### src/rtl/bus_arbiter.sv
// Four-requester round-robin bus arbiter with registered one-hot grant and source select.
// Optional forced release after HOLD_MAX grant cycles when BUS_ARB_TIMEOUT_EN is defined.
module bus_arbiter #(
  parameter int NREQ     = 4,
  parameter int SEL_W    = 5,
  parameter int HOLD_MAX = 16
) (
  input  logic                       clk,
  input  logic                       rst_n,
  input  logic [NREQ-1:0]            req,
  input  logic [NREQ*SEL_W-1:0]      req_sel,
  input  logic [NREQ-1:0]            done,
  output logic [NREQ-1:0]            gnt,
  output logic [SEL_W-1:0]           read_en,
  output logic [$clog2(NREQ)-1:0]    owner,
  output logic                       busy,
  output logic                       sel_err,
  output logic                       timeout
);

  localparam int OWN_W = $clog2(NREQ);

  typedef enum logic [1:0] {IDLE, GRANT, TURN} state_t;

  state_t             state, state_nxt;
  logic [NREQ-1:0]    gnt_nxt;
  logic [SEL_W-1:0]   read_en_nxt;
  logic [OWN_W-1:0]   owner_nxt;
  logic               busy_nxt;
  logic               sel_err_nxt;
  logic [OWN_W-1:0]   last_owner, last_owner_nxt;
  logic [OWN_W-1:0]   winner;
  logic [SEL_W-1:0]   win_sel;
  logic               hold_hit;
  logic [SEL_W-1:0]   sel_arr [NREQ];

  // Search order starts one past the previous owner; the previous owner itself is last.
  function automatic logic [OWN_W-1:0] rr_pick(input logic [NREQ-1:0] r,
                                               input logic [OWN_W-1:0] last);
    logic [OWN_W-1:0] idx;
    rr_pick = last;
    for (int k = NREQ; k >= 1; k--) begin
      idx = OWN_W'((int'(last) + k) % NREQ);
      if (r[idx]) rr_pick = idx;
    end
  endfunction

  function automatic logic sel_legal(input logic [SEL_W-1:0] s);
    sel_legal = (s >= SEL_W'(1)) && (s <= SEL_W'(17));
  endfunction

  always_comb begin
    for (int i = 0; i < NREQ; i++) sel_arr[i] = req_sel[i*SEL_W +: SEL_W];
  end

  assign winner  = rr_pick(req, last_owner);
  assign win_sel = sel_arr[winner];

`ifdef BUS_ARB_TIMEOUT_EN
  localparam int CNT_W = $clog2(HOLD_MAX + 1);
  logic [CNT_W-1:0] hold_cnt;

  // Counter sits at zero outside GRANT, so every grant starts counting from a clean value.
  always_ff @(posedge clk or negedge rst_n) begin
    if (!rst_n)               hold_cnt <= '0;
    else if (state == GRANT)  hold_cnt <= hold_cnt + CNT_W'(1);
    else                      hold_cnt <= '0;
  end

  assign hold_hit = (state == GRANT) && (hold_cnt == CNT_W'(HOLD_MAX - 1));

  always_ff @(posedge clk or negedge rst_n) begin
    if (!rst_n) timeout <= 1'b0;
    else        timeout <= hold_hit;
  end
`else
  assign hold_hit = 1'b0;
  assign timeout  = 1'b0;
`endif

  always_comb begin
    state_nxt      = state;
    gnt_nxt        = gnt;
    read_en_nxt    = read_en;
    owner_nxt      = owner;
    busy_nxt       = busy;
    sel_err_nxt    = 1'b0;
    last_owner_nxt = last_owner;
    case (state)
      IDLE: begin
        gnt_nxt     = '0;
        read_en_nxt = '0;
        busy_nxt    = 1'b0;
        if (|req) begin
          state_nxt   = GRANT;
          gnt_nxt     = NREQ'(1) << winner;
          owner_nxt   = winner;
          busy_nxt    = 1'b1;
          read_en_nxt = sel_legal(win_sel) ? win_sel : '0;
          sel_err_nxt = !sel_legal(win_sel);
        end
      end
      GRANT: begin
        // Only the owner's done/req matter; read_en is left untouched until release.
        if (done[owner] || !req[owner] || hold_hit) begin
          state_nxt      = TURN;
          gnt_nxt        = '0;
          read_en_nxt    = '0;
          busy_nxt       = 1'b0;
          last_owner_nxt = owner;
        end
      end
      TURN: begin
        state_nxt   = IDLE;
        gnt_nxt     = '0;
        read_en_nxt = '0;
        busy_nxt    = 1'b0;
      end
      default: begin
        state_nxt   = IDLE;
        gnt_nxt     = '0;
        read_en_nxt = '0;
        busy_nxt    = 1'b0;
      end
    endcase
  end

  always_ff @(posedge clk or negedge rst_n) begin
    if (!rst_n) begin
      state      <= IDLE;
      gnt        <= '0;
      read_en    <= '0;
      owner      <= '0;
      busy       <= 1'b0;
      sel_err    <= 1'b0;
      last_owner <= OWN_W'(NREQ - 1);
    end else begin
      state      <= state_nxt;
      gnt        <= gnt_nxt;
      read_en    <= read_en_nxt;
      owner      <= owner_nxt;
      busy       <= busy_nxt;
      sel_err    <= sel_err_nxt;
      last_owner <= last_owner_nxt;
    end
  end

endmodule

### config.mk
export PLATFORM = ihp-sg13g2
export DESIGN_NAME = bus_arbiter
export DESIGN_NICKNAME = d
export VERILOG_FILES = /design/src/rtl/bus_arbiter.sv
export SDC_FILE = /design/constraint.sdc
export NUM_CORES = 1
export LEC_CHECK = 0
export BUFFER_PORTS_ARGS = -buffer_cell sg13g2_buf_2
export CORE_MARGIN = 24
export CORE_UTILIZATION = 40
export DETAILED_ROUTE_END_ITERATION = 6
export HOLD_SLACK_MARGIN = 0.06
export PLACE_DENSITY = 0.68
export REMOVE_ABC_BUFFERS = 1
export SLEW_MARGIN = 30
export SYNTH_ARGS = -nofsm -noshare
export SYNTH_HDL_FRONTEND = slang
export SYNTH_SLANG_ARGS = --single-unit
### constraint.sdc
create_clock -name clk -period 3 [get_ports clk]
set_clock_uncertainty 0.1 [all_clocks]
set_input_delay 0.6 -clock clk [delete_from_list [all_inputs] [get_ports clk]]
set_output_delay 0.6 -clock clk [all_outputs]
set_load 0.03 [all_outputs]
* After elaboration in Yosys (flattened, before gate mapping)
Index checks and enable logic that the tools add are counted.
** Storage, ports and cells
- Register bits :: 17
- Input bits :: 30
- Output and inout bits :: 14
- Logic and storage cells :: 67
** Operators by class
- Add/subtract/negate cells :: 4
- Order comparisons :: 8
- Equal/unequal tests :: 3
- Shift-type cells :: 1
- Muxes and demuxes :: 34
- Bitwise gates (word level) :: 1
- Reduce and logical (&&, ||, !) cells :: 9
** Operators by type and width (number)
- two-way mux 5 bit :: 5
- less-than comparator 2 x 3 -> 1 bit (second input constant) :: 5
- binary-select mux 1 bit (select 2 bit) :: 6
- two-way mux 2 bit :: 6
- binary-select mux 5 bit (select 2 bit) :: 1
- two-way mux 1 bit :: 10
- case mux 5 bit (2 select lines) :: 1
- two-way mux 4 bit :: 2
- case mux 4 bit (2 select lines) :: 1
- AND reduction 2 bit :: 3
- greater-or-equal comparator 5 x 1 -> 1 bit (second input constant) :: 1
- <= comparator 5 bit (second input constant) :: 1
- adder 2 x 1 -> 2 bit (second input constant) :: 2
- adder 2 bit (second input constant) :: 2
- inequality test 2 bit (second input constant) :: 2
- case mux 2 bit (2 select lines) :: 1
- OR reduction 4 bit :: 1
- << shifter 1 x 2 -> 4 bit (first input constant) :: 1
- greater-or-equal comparator 3 bit (second input constant) :: 1
- inverter 2 -> 3 bit :: 1
- == test 2 x 1 -> 1 bit (second input constant) :: 1
- logical NOT 1 bit :: 2
- logical NOT 2 bit :: 1
- case mux 1 bit (2 select lines) :: 1
- 2 further kinds :: 2

* Logic depth before layout (Yosys ltp)
Gate-level depths: netlist of run 1.
- Depth after elaboration :: 16
- Mapped depth :: 8
- Mapped depth without buffers :: 7

* Worst setup path before layout of run 1
Ideal clock, no wire load.
- Path kind :: input to register
- From :: in req[0]
- To :: reg read_en[0]
- Setup time :: 119 ps
- Arrival :: 1422 ps
- Data required time :: 2781 ps
- Setup slack :: 1360 ps
- Stages :: 8
- Buffers on the path :: 1
- Cell sequence :: nor3_1 > a21oi_1 > o21ai_1 > buf_8 > mux4_1 > nor3_2 > nand3_1 > nand2_1
** Between the ends
- Cells in the longest elaborated chain, start to end :: 15
- Elaborated cells on any way between the ends :: 28
- Classes of those cells :: order compare: 2; eq/ne: 1; mux: 20; bitwise: 1; reduce/logical: 4
** RTL lines
- start, declared :: RTL line 10 : input logic [NREQ-1:0] req,
- binary-select mux 1 bit (select 2 bit) :: RTL line 44 : if (r[idx]) rr_pick = idx;
- two-way mux 1 bit (implied by the code) :: RTL line 44
- two-way mux 2 bit (4 in a row) :: RTL line 44
- inverter 2 -> 3 bit (implied by the code) :: RTL line 57 : assign win_sel = sel_arr[winner];
- binary-select mux 5 bit (select 2 bit) :: RTL line 57
- two-way mux 5 bit (implied by the code) (2 in a row) :: RTL line 57
- greater-or-equal comparator 5 x 1 -> 1 bit / <= comparator 5 bit (equally long branches) :: RTL line 49 : sel_legal = (s >= SEL_W'(1)) && (s <= SEL_W'(17));
- logical AND 1 bit :: RTL line 49
- two-way mux 5 bit :: RTL line 99 : read_en_nxt = sel_legal(win_sel) ? win_sel : '0;
- two-way mux 5 bit :: RTL line 94 : if (|req) begin
- case mux 5 bit (2 select lines) :: RTL line 89 : case (state)
- end signal, assigned :: RTL line 140 : read_en <= read_en_nxt;
- end, declared :: RTL line 14 : output logic [SEL_W-1:0] read_en,
Several ways; a longest one is shown, not always the timed one. The select of a mux whose other input is x is not followed.
A chain may end at the register's enable or synchronous reset.

* Worst setup path after layout of run 1
- From :: in req[1]
- To :: reg sel_err
** Between the ends
- Cells in the longest elaborated chain, start to end :: 15
- Elaborated cells on any way between the ends :: 23
- Classes of those cells :: order compare: 2; mux: 17; bitwise: 1; reduce/logical: 3
** RTL lines
- binary-select mux 1 bit (select 2 bit) :: RTL line 44
- two-way mux 1 bit (implied by the code) :: RTL line 44
- two-way mux 2 bit (4 in a row) :: RTL line 44
- inverter 2 -> 3 bit (implied by the code) :: RTL line 57
- binary-select mux 5 bit (select 2 bit) :: RTL line 57
- two-way mux 5 bit (implied by the code) (2 in a row) :: RTL line 57
- greater-or-equal comparator 5 x 1 -> 1 bit / <= comparator 5 bit (equally long branches) :: RTL line 49
- logical AND 1 bit :: RTL line 49
- logical NOT 1 bit :: RTL line 100 : sel_err_nxt = !sel_legal(win_sel);
- two-way mux 1 bit (*) :: RTL line 94
- two-way mux 1 bit (*) :: RTL line 89
- via sel_err_nxt :: RTL line 30 : logic sel_err_nxt;
- end signal, assigned :: RTL line 143 : sel_err <= sel_err_nxt;
- end, declared :: RTL line 17 : output logic sel_err,
The timed path passes the listed nets; every way through them passes the cells marked *. The select of a mux whose other input is x is not followed.

==> run_results.csv, run 1 <==
group,metric,value,unit
min_path,hold_path.class,"register to register",
drt,avgRoutedWirePerCell,28.6,um
yosys,syn_area,1740,um2
drt,vias,886,
setup_path,worstRegToRegCells,7,
drt,totalWireLength,4260,um
clock_network,cts_tree,"built",
sta,worst_pin_slew,0.533,ns
die,dieArea,13000,um2
yosys,ys.warnings.count,1,
sta,hold_viol_final,0,
setup_path,worst_path_max_delay_cell,"o21ai_1",
sta,setup_viol,0,
yosys,avgSynthCellArea,17.6,um2
sta,period_minus_slack,1.97,ns
clock_network,h-tree-depth,2,
die,initial_core_util,43.8,%
sta,fmax,0.508,GHz
placed_design,port_buffers,42,
global_routing,antenna_found_initial,0,
sta,tns,0,ns
cells_and_area,fin_cells,149,
clock_network,cts-buffers-inserted,5,
global_routing,grt.total_usage,4.57,%
yosys,synth_top_area_cell,"dfrbpq_1",
power_and_ir_drop,peakVddDrop,2170,uV
drt,drt_first_pass_iters,4,
setup_path,crit_path_cell_trace,"buf_2 -> and3_1 -> o21ai_1 -> buf_1 -> mux4_1 -> nor3_1 -> nand2_1 -> o21ai_1",
yosys,synth_area_leaders,"dfrbpq_1 48%, mux4_1 11%, nand2_1 4.6%",
setup_path,criticalPathCategory,"input pin to register",
setup_path,cp-start-kind,"input pin",
placed_design,hpwl,3500,um
clock_network,cts.sinks,17,
setup_path,slowest_delay,0.43,ns
cells_and_area,syn_to_final_growth,23.6,%
die,fp.dieW,114,um
global_routing,grt_pass1_wl,6160,um
sta,report.final.slew_viol_count,0,
setup_path,reg2reg_from,"last_owner[1]",
global_routing,grt.overflow.total,0,
global_routing,grt_max_degree,9,
sta,finalCritPeriodShare,65.6,%
sta,slew_headroom,78.7,%
outcome,status,"completed",
global_routing,grt_pass1_vias,897,
drt,highest_layer,"Metal4",
die,design.core.area,3980,um2
clock_network,clock-root-buffer,"buf_2",
drt,viasPerCell,5.95,
drt,ant_nets,0,
die,fp.dieH,114,um
flow_run,cap_violations,0,
setup_path,cp.arrival,1.93,ns
yosys,ys_ff_latch,17,
setup_path,r2r_end,"sel_err",
min_path,holdCritStartpoint,"read_en[4]",
sta,rsz0062_at_grt,"false",
clock_network,clkLatencyLatePin,0.20,ns
clock_network,postCtsSetupRepairBufs,0,
setup_path,r2r_slack,1.24,ns
placed_design,gp_congestion,0.462,
yosys,yosysTopAreaCellShare,47.8,%
drt,drc_errors,0,
clock_network,clk_path_buf_depth,2,
drt,wl_metal2,2760,um
setup_path,cp_max_fo,7,
power_and_ir_drop,leakage,122,nW
drt,drt_iter0_drc,59,
min_path,min_to,"read_en[4]",
cells_and_area,final_nets,178,
drt,dr_wl_metal3,1440,um
setup_path,crit_required,2.97,ns
cells_and_area,diodes,0,
clock_network,cts_resized,0,
clock_network,cts.clk_slew.worst_paths,0.05,ns
placed_design,dp.cells,141,
die,nWellTaps,0,
die,row_count,16,
yosys,netlist-cell-type-count,27,
drt,routed-wl-metal4,61,um
sta,whs,0.192,ns
setup_path,cp-startpoint,"req[1]",
cells_and_area,drive_gt1_share,34.2,%
clock_network,cts_hold_buffers,0,
yosys,synthCells,99,
power_and_ir_drop,p_per_area,467,nW/um2
sta,drv_fanout,0,
setup_path,cpMostUsedCell,"o21ai_1",
min_path,holdPathStages,2,
setup_path,end_kind,"register",
die,io_pins,44,
yosys,ys_seq_area_share,47.8,%
-- worst max-delay path by stage --
stage,end,slack (ns),cells past startpoint
floorplan,read_en[0],1.02,6
global placement,read_en[4],0.91,8
detailed placement,read_en[0],0.85,8
CTS,read_en[4],1.06,8
global route,sel_err,0.97,8
finish,sel_err,1.03,8
-- metrics by stage --
step	utilization (%)	total power, W	instance area, um2	worst slack, ns
5_1_grt	54.2	0.00107	2150	0.970
3_5_place_dp	52.6	0.000924	2090	0.853
3_3_place_gp	52.6	0.000911	2090	0.912
6_report	54.2	0.00100	2150	1.03
2_1_floorplan	-	0.000787	1680	1.02
4_1_cts	54.2	0.00101	2150	1.06
-- cells in the final DEF (no fill, tap or decap), drive strengths merged, types with 4 or more instances in the layout --
| master | count |
|---|---|
| dfrbpq | 17 |
| inv | 16 |
| buf | 51 |
| mux4 | 5 |
| a22oi | 7 |
| o21ai | 7 |
| nor2 | 5 |
| nand3 | 4 |
| nor3 | 8 |
| nand2 | 11 |
-- routing by layer --
layer | vias to the layer above | GRT usage [%]
Metal2 | 414 | 13.3
Metal4 | 0 | 0
Metal3 | 15 | 5.90
Metal5 | - | 0
Metal1 | 457 | -
-- cell usage after synthesis, drive strengths merged --
master,n
dfrbpq,17
inv,13
nand2,11
nor3,8
a22oi,7
o21ai,7
mux4,5
nor2,5
buf,4
nand3,4
a21oi,2
and3,2
mux2,2
nand3b,2
nor2b,2
or2,2
a21o,1
and2,1
nand2b,1
nor4,1
or3,1
tielo,1
-- critical path: cells and delay by family --
| kind | cells | cell delay [ns] |
|---|---|---|
| buffers and inverters | 2 | 0.32 |
| muxes | 1 | 0.22 |
| AOI/OAI and AO/OA | 2 | 0.47 |
| and+or+nand+nor | 3 | 0.33 |
-- cell families (layout without fill, tap and decap cells) --
| family | Yosys count | count (layout) | share of synthesized area [%] |
|---|---|---|---|
| AO/OA/AOI/OAI | 17 | 17 | 9.78 |
| buffers and inverters | 17 | 67 | 7.50 |
| flip-flops | 17 | 17 | 47.8 |
| multiplexers | 7 | 7 | 13.0 |
| other | 1 | 1 | 0.417 |
| AND/OR/NAND/NOR | 40 | 40 | 21.5 |
-- state kept, by name (all words and copies together), names as in the netlist --
register / cells
gnt: 4
sel_err: 1
state: 2
read_en: 5
owner: 2
busy: 1
last_owner: 2
-- area by class of cell --
class | count | area, um2
Clock buffer | 5 | 45.4
Clock inverter | 3 | 16.3
Fill cell | 242 | 1820
Inverter | 13 | 70.8
Multi-Input combinational cell | 64 | 771
Sequential cell | 17 | 833
Tie cell | 1 | 7.26
Timing Repair Buffer | 46 | 410
-- where the power goes --
part | internal, W | switching [W]
Sequential | 0.000441 | 0.0000514
Combinational | 0.000190 | 0.000232
Clock | 0.0000361 | 0.0000540
(Power assumes the default switching activity.)
==> inputs of run 2 (changes only) <==
Settings changed: ABC_AREA set to 1, PLACE_DENSITY 0.68 to 0.65.
Clock period 3 ns to 1.9 ns, I/O delays scaled along.
==> run_results.csv, run 2 <==
group,metric,value,unit
outcome,status,"completed",
die,fp.dieH,121,um
setup_path,cp.arrival,1.68,ns
setup_path,worst_path_max_delay_cell,"dfrbpq_2",
clock_network,cts_hold_buffers,0,
cells_and_area,largest_reg_flops,5,
drt,avgRoutedWirePerCell,22.3,um
sta,fmax,0.584,GHz
yosys,syn_area,2100,um2
sta,period_minus_slack,1.71,ns
placed_design,port_buffers,42,
die,row_count,18,
yosys,ys_seq_area_share,39.6,%
cells_and_area,mostFrequentLayoutCells,"44 x nand2_1, 43 x buf_2, 21 x inv_1, 17 x nand3_1, 16 x dfrbpq_1",
sta,drv_fanout,0,
yosys,ys_ff_latch,17,
setup_path,crit_path_cell_trace,"buf_2 -> xor2_1 -> nor2_2 -> nor2_2 -> nand2_2 -> nand3_1 -> nand2_2 -> buf_1 -> nand3_1 -> nand2_2 -> nor2_2 -> nand3_1 -> buf_1 -> nand2_1 -> nand2_1",
cells_and_area,syn_to_final_growth,23.2,%
yosys,synth.most_common_cell,"nand2_1",
cells_and_area,largest_register,"read_en",
cells_and_area,fillerInstances,298,
power_and_ir_drop,leakage,160,nW
cells_and_area,fin_cells,220,
sta,slew_headroom,90.9,%
global_routing,grt_max_degree,9,
clock_network,clock-root-buffer,"buf_4",
clock_network,cts.clk_slew.worst_paths,0.04,ns
cells_and_area,drive_gt1_share,32.3,%
setup_path,r2r_slack,0.19,ns
placed_design,dp.cells,207,
yosys,synth_commonest_cells,"44 x nand2_1, 18 x inv_1, 17 x dfrbpq_1, 17 x nand3_1",
cells_and_area,layout_commonest_cell,"nand2_1",
global_routing,grt.overflow.total,0,
setup_path,criticalPathCategory,"register to register",
die,fp.dieW,121,um
yosys,synth_top_area_cell,"dfrbpq_1",
cells_and_area,final_nets,249,
power_and_ir_drop,p_per_area,796,nW/um2
global_routing,grt_pass1_vias,1212,
drt,vias,1170,
yosys,netlist-cell-type-count,25,
min_path,hold_path.class,"register to register",
sta,worst_pin_slew,0.227,ns
drt,drc_errors,0,
clock_network,clkLatencyLatePin,0.18,ns
cells_and_area,fin_util,52.6,%
sta,finalCritPeriodShare,90.1,%
cells_and_area,reg_top3,"read_en: 5 flops, gnt: 4 flops",
setup_path,critPathCapture,"sel_err",
clock_network,clk_path_buf_depth,2,
die,nWellTaps,0,
min_path,holdPathStages,2,
yosys,yosysTopAreaCellShare,39.6,%
setup_path,r2r_end,"sel_err",
placed_design,hpwl,4120,um
die,design.core.area,4930,um2
global_routing,grt.total_usage,4.84,%
setup_path,cp-start-kind,"register",
clock_network,cts-buffers-inserted,5,
global_routing,antenna_found_initial,0,
setup_path,cp-startpoint,"last_owner[0]",
yosys,synthCells,161,
yosys,synth_area_leaders,"dfrbpq_1 40%, nand2_1 15%, nand3_1 7.3%",
drt,ant_nets,0,
yosys,ys.warnings.count,1,
die,io_pins,44,
setup_path,crit_required,1.87,ns
setup_path,cp_max_fo,8,
power_and_ir_drop,peakVddDrop,7080,uV
die,dieArea,14500,um2
setup_path,end_kind,"register",
clock_network,cts_tree,"built",
drt,drt_iter0_drc,61,
sta,tns,0,ns
die,initial_core_util,42.7,%
setup_path,slowest_delay,0.23,ns
yosys,avgSynthCellArea,13.1,um2
global_routing,grt_pass1_wl,7500,um
drt,viasPerCell,5.32,
flow_run,cap_violations,0,
setup_path,worstRegToRegCells,15,
setup_path,reg2reg_from,"last_owner[0]",
sta,setup_viol,0,
sta,hold_viol_final,0,
sta,report.final.slew_viol_count,0,
sta,rsz0062_at_grt,"false",
drt,totalWireLength,4910,um
clock_network,cts.sinks,17,
clock_network,h-tree-depth,2,
placed_design,gp_congestion,0.552,
cells_and_area,diodes,0,
yosys,ys.flop_type,"dfrbpq_1",
drt,drt_first_pass_iters,4,
[run 2: cell families (layout without fill, tap and decap cells)]
group	after synthesis	count (layout)	synth area share (%)
buf+inv	22	81	8.79
flops	17	17	39.6
other cells	1	1	0.345
simple gates	105	105	43.7
compound gates	14	14	6.21
xor+xnor	2	2	1.38
[run 2: layout make-up]
class | count | area [um2] | area share (%)
flip-flops and latches | 17 | 835 | 32.2
repair buffers | 54 | 470 | 18.1
tie cells | 1 | 7.26 | 0.280
multi-input cells | 121 | 1080 | 41.8
clock buffers | 5 | 72.6 | 2.80
clock inverters | 3 | 16.3 | 0.630
inverters | 19 | 109 | 4.20
[run 2: layer usage]
metal | routed length [um] | global-route usage [%] | share of wire [%] | vias to the layer above
Metal1 | - | - | - | 641
Metal2 | 2490 | 11.2 | 51 | 507
Metal4 | 81 | 0 | 1.6 | 0
Metal3 | 2340 | 8.43 | 48 | 22
Metal5 | 0 | 0 | 0 | -
[run 2: power breakdown]
part           switching (W)  internal [W]
Clock              0.0000865      0.000101
Sequential         0.0000635      0.000672
Combinational       0.000709      0.000431
[run 2: critical path: cells and delay by family (launching register included)]
kind,cells,cell delay [ns]
flops,1,0.23
buf+inv,3,0.35
xor+xnor,1,0.15
simple gates,11,0.75
[run 2: worst min-delay path by stage]
stage	from	to	slack [ns]
after detailed placement	gnt[0]	gnt[0]	0.18
after floorplan	last_owner[1]	last_owner[1]	0.22
final	gnt[0]	gnt[0]	0.19
after global routing	gnt[0]	gnt[0]	0.21
after CTS	gnt[0]	gnt[0]	0.20
after global placement	gnt[0]	gnt[0]	0.18
[run 2: through the flow]
step           area (um2)  hold slack, ns  total power [W]  worst slack (ns)
4_1_cts              2550           0.197          0.00203             0.103
6_report             2590           0.193          0.00206             0.189
3_5_place_dp         2460           0.185          0.00183            0.0396
2_1_floorplan        2030           0.215          0.00154             0.328
5_1_grt              2590           0.212          0.00225           0.00567
3_3_place_gp         2460           0.180          0.00181            0.0965
[run 2: timing repair]
item                                    4_1_cts  5_1_grt
endpoints found under the setup margin        0        4
setup buffers                                 0        5
resized for setup                             0        2
==> inputs of run 3 (changes only) <==
Settings changed: REMOVE_ABC_BUFFERS 1 to not set.
==> run_results.csv, run 3 (same netlist as run 2, synthesis figures left out) <==
group,metric,value,unit
cells_and_area,fin_cells,219,
power_and_ir_drop,power.switching,0.000842,W
sta,drv_fanout,0,
drt,drt_first_pass_iters,4,
power_and_ir_drop,internal-power,0.00119,W
setup_path,slowest_delay,0.23,ns
sta,fmax,0.580,GHz
power_and_ir_drop,swShare,41.4,%
cells_and_area,mostFrequentLayoutCells,"44 x nand2_1, 42 x buf_2, 21 x inv_1, 17 x nand3_1, 16 x dfrbpq_1",
drt,drt_iter0_drc,42,
placed_design,hpwl,4020,um
clock_network,clkLatencyLatePin,0.18,ns
setup_path,crit_path_cell_trace,"buf_1 -> nor2_1 -> nor2_1 -> nor2_2 -> nor2_2 -> nand2_2 -> nand3_1 -> nand2_2 -> buf_1 -> nand3_1 -> nand2_1 -> nor2_2 -> nand3_1 -> nand2_1 -> nand3_1 -> nand2_1",
clock_network,cts-buffers-inserted,5,
sta,report.final.slew_viol_count,0,
setup_path,cp_max_fo,7,
sta,hold_viol_final,0,
placed_design,dp.cells,208,
sta,whs,0.194,ns
die,fp.dieH,121,um
cells_and_area,layout_commonest_cell,"nand2_1",
cells_and_area,regArea,835,um2
drt,vias,1131,
setup_path,criticalPathCategory,"register to register",
drt,viasPerCell,5.16,
die,row_count,18,
power_and_ir_drop,power_frac_comb,55.0,%
power_and_ir_drop,p_per_area,788,nW/um2
setup_path,cp-start-kind,"register",
global_routing,grt.overflow.total,0,
flow_run,cap_violations,0,
global_routing,grt_pass1_wl,7390,um
cells_and_area,drive_gt1_share,32.0,%
placed_design,port_buffers,42,
die,dieArea,14500,um2
power_and_ir_drop,power.share.clock,8.9,%
die,nWellTaps,0,
global_routing,grt_max_degree,9,
cells_and_area,largest_reg_flops,5,
cells_and_area,reg_top3,"read_en: 5 flops, gnt: 4 flops",
cells_and_area,largest_register,"read_en",
yosys,syn_nets,191,
clock_network,cts_hold_buffers,0,
outcome,status,"completed",
clock_network,cts.clk_slew.worst_paths,0.04,ns
setup_path,critPathBufInv,2,
clock_network,cts.sinks,17,
die,design.core.area,4930,um2
setup_path,end_kind,"register",
clock_network,clock-root-buffer,"buf_4",
setup_path,cp.arrival,1.69,ns
global_routing,grt.total_usage,4.67,%
drt,avgRoutedWirePerCell,21.4,um
cells_and_area,multiInputGateArea,1080,um2
sta,finalCritPeriodShare,90.7,%
cells_and_area,final_nets,248,
cells_and_area,diodes,0,
drt,ant_nets,0,
clock_network,cts_tree,"built",
sta,setup_viol,0,
sta,worst_pin_slew,0.229,ns
global_routing,antenna_found_initial,0,
drt,drc_errors,0,
clock_network,clk_path_buf_depth,2,
power_and_ir_drop,seq_power_share,36.1,%
min_path,hold_path.class,"register to register",
sta,slew_headroom,90.9,%
global_routing,grt_pass1_vias,1232,
sta,period_minus_slack,1.72,ns
drt,totalWireLength,4680,um
clock_network,h-tree-depth,2,
setup_path,worst_path_max_delay_cell,"dfrbpq_2",
placed_design,gp_congestion,0.548,
die,initial_core_util,42.7,%
setup_path,crit_required,1.87,ns
cells_and_area,syn_to_final_growth,22.8,%
power_and_ir_drop,leakage,157,nW
setup_path,critPathTopFamily,"simple AND/OR/NAND/NOR gates",
die,fp.dieW,121,um
setup_path,cpMostUsedCell,"nand3_1",
die,io_pins,44,
power_and_ir_drop,peakVddDrop,6380,uV
cells_and_area,fillerInstances,309,
-- run 3: what timing repair did --
action                                  4_1_cts  5_1_grt
resized for setup                             0        2
endpoints found under the setup margin        0        6
setup buffers                                 0        3
-- run 3: layer usage --
| layer | wire length, um | track usage (%) | up-vias | share of wire [%] |
|---|---|---|---|---|
| Metal1 | - | - | 641 | - |
| Metal2 | 2470 | 11.2 | 490 | 53 |
| Metal3 | 2210 | 7.83 | 0 | 47 |
| Metal4 | 0 | 0 | 0 | 0 |
| Metal5 | 0 | 0 | - | 0 |
-- run 3: worst paths after layout --
check | start | end | slack [ns] | cells after the start
max | last_owner[0] | read_en[2] | 0.18 | 16
min | read_en[2] | read_en[2] | 0.19 | 2
max reg2reg | last_owner[0] | read_en[2] | 0.18 | 16
min reg2reg | read_en[2] | read_en[2] | 0.19 | 2
max in group asynchronous | rst_n | last_owner[1] | 1.11 | 2
min in group asynchronous | rst_n | gnt[2] | 0.31 | 1
-- run 3: worst register-to-register path: cells and delay by family, from the launching register on --
family / cells / stage delay (ns)
buf+inv: 2 / 0.24
flops: 1 / 0.23
simple gates: 14 / 1.06
-- run 3: power by group through the flow --
| stage | Combinational [W] | Sequential (W) | Clock (W) |
|---|---|---|---|
| 3_5_place_dp | 0.00109 | 0.000739 | 0 |
| 5_1_grt | 0.00126 | 0.000751 | 0.000205 |
| 3_3_place_gp | 0.00107 | 0.000736 | 0 |
| 2_1_floorplan | 0.000823 | 0.000794 | 0 |
| 6_report | 0.00112 | 0.000734 | 0.000182 |
| 4_1_cts | 0.00109 | 0.000734 | 0.000186 |
-- run 3: cell type report --
cell class,count,area share (%)
Multi-Input combinational cell,121,41.9
Sequential cell,17,32.3
Timing Repair Buffer,53,17.8
Inverter,19,4.21
Clock buffer,5,2.81
Clock inverter,3,0.632
Tie cell,1,0.281
-- run 3: through the flow --
step	setup TNS [ns]	util (%)	cell area [um2]	total power (W)	worst slack, ns
after floorplan	0	-	2100	0.00162	0.334
after global placement	0	50.0	2470	0.00181	0.0753
after detailed placement	0	50.0	2470	0.00183	0.00534
after CTS	0	51.8	2560	0.00201	0.0792
after global routing	-0.00232	52.4	2580	0.00221	-0.00232
final	0	52.4	2580	0.00203	0.177
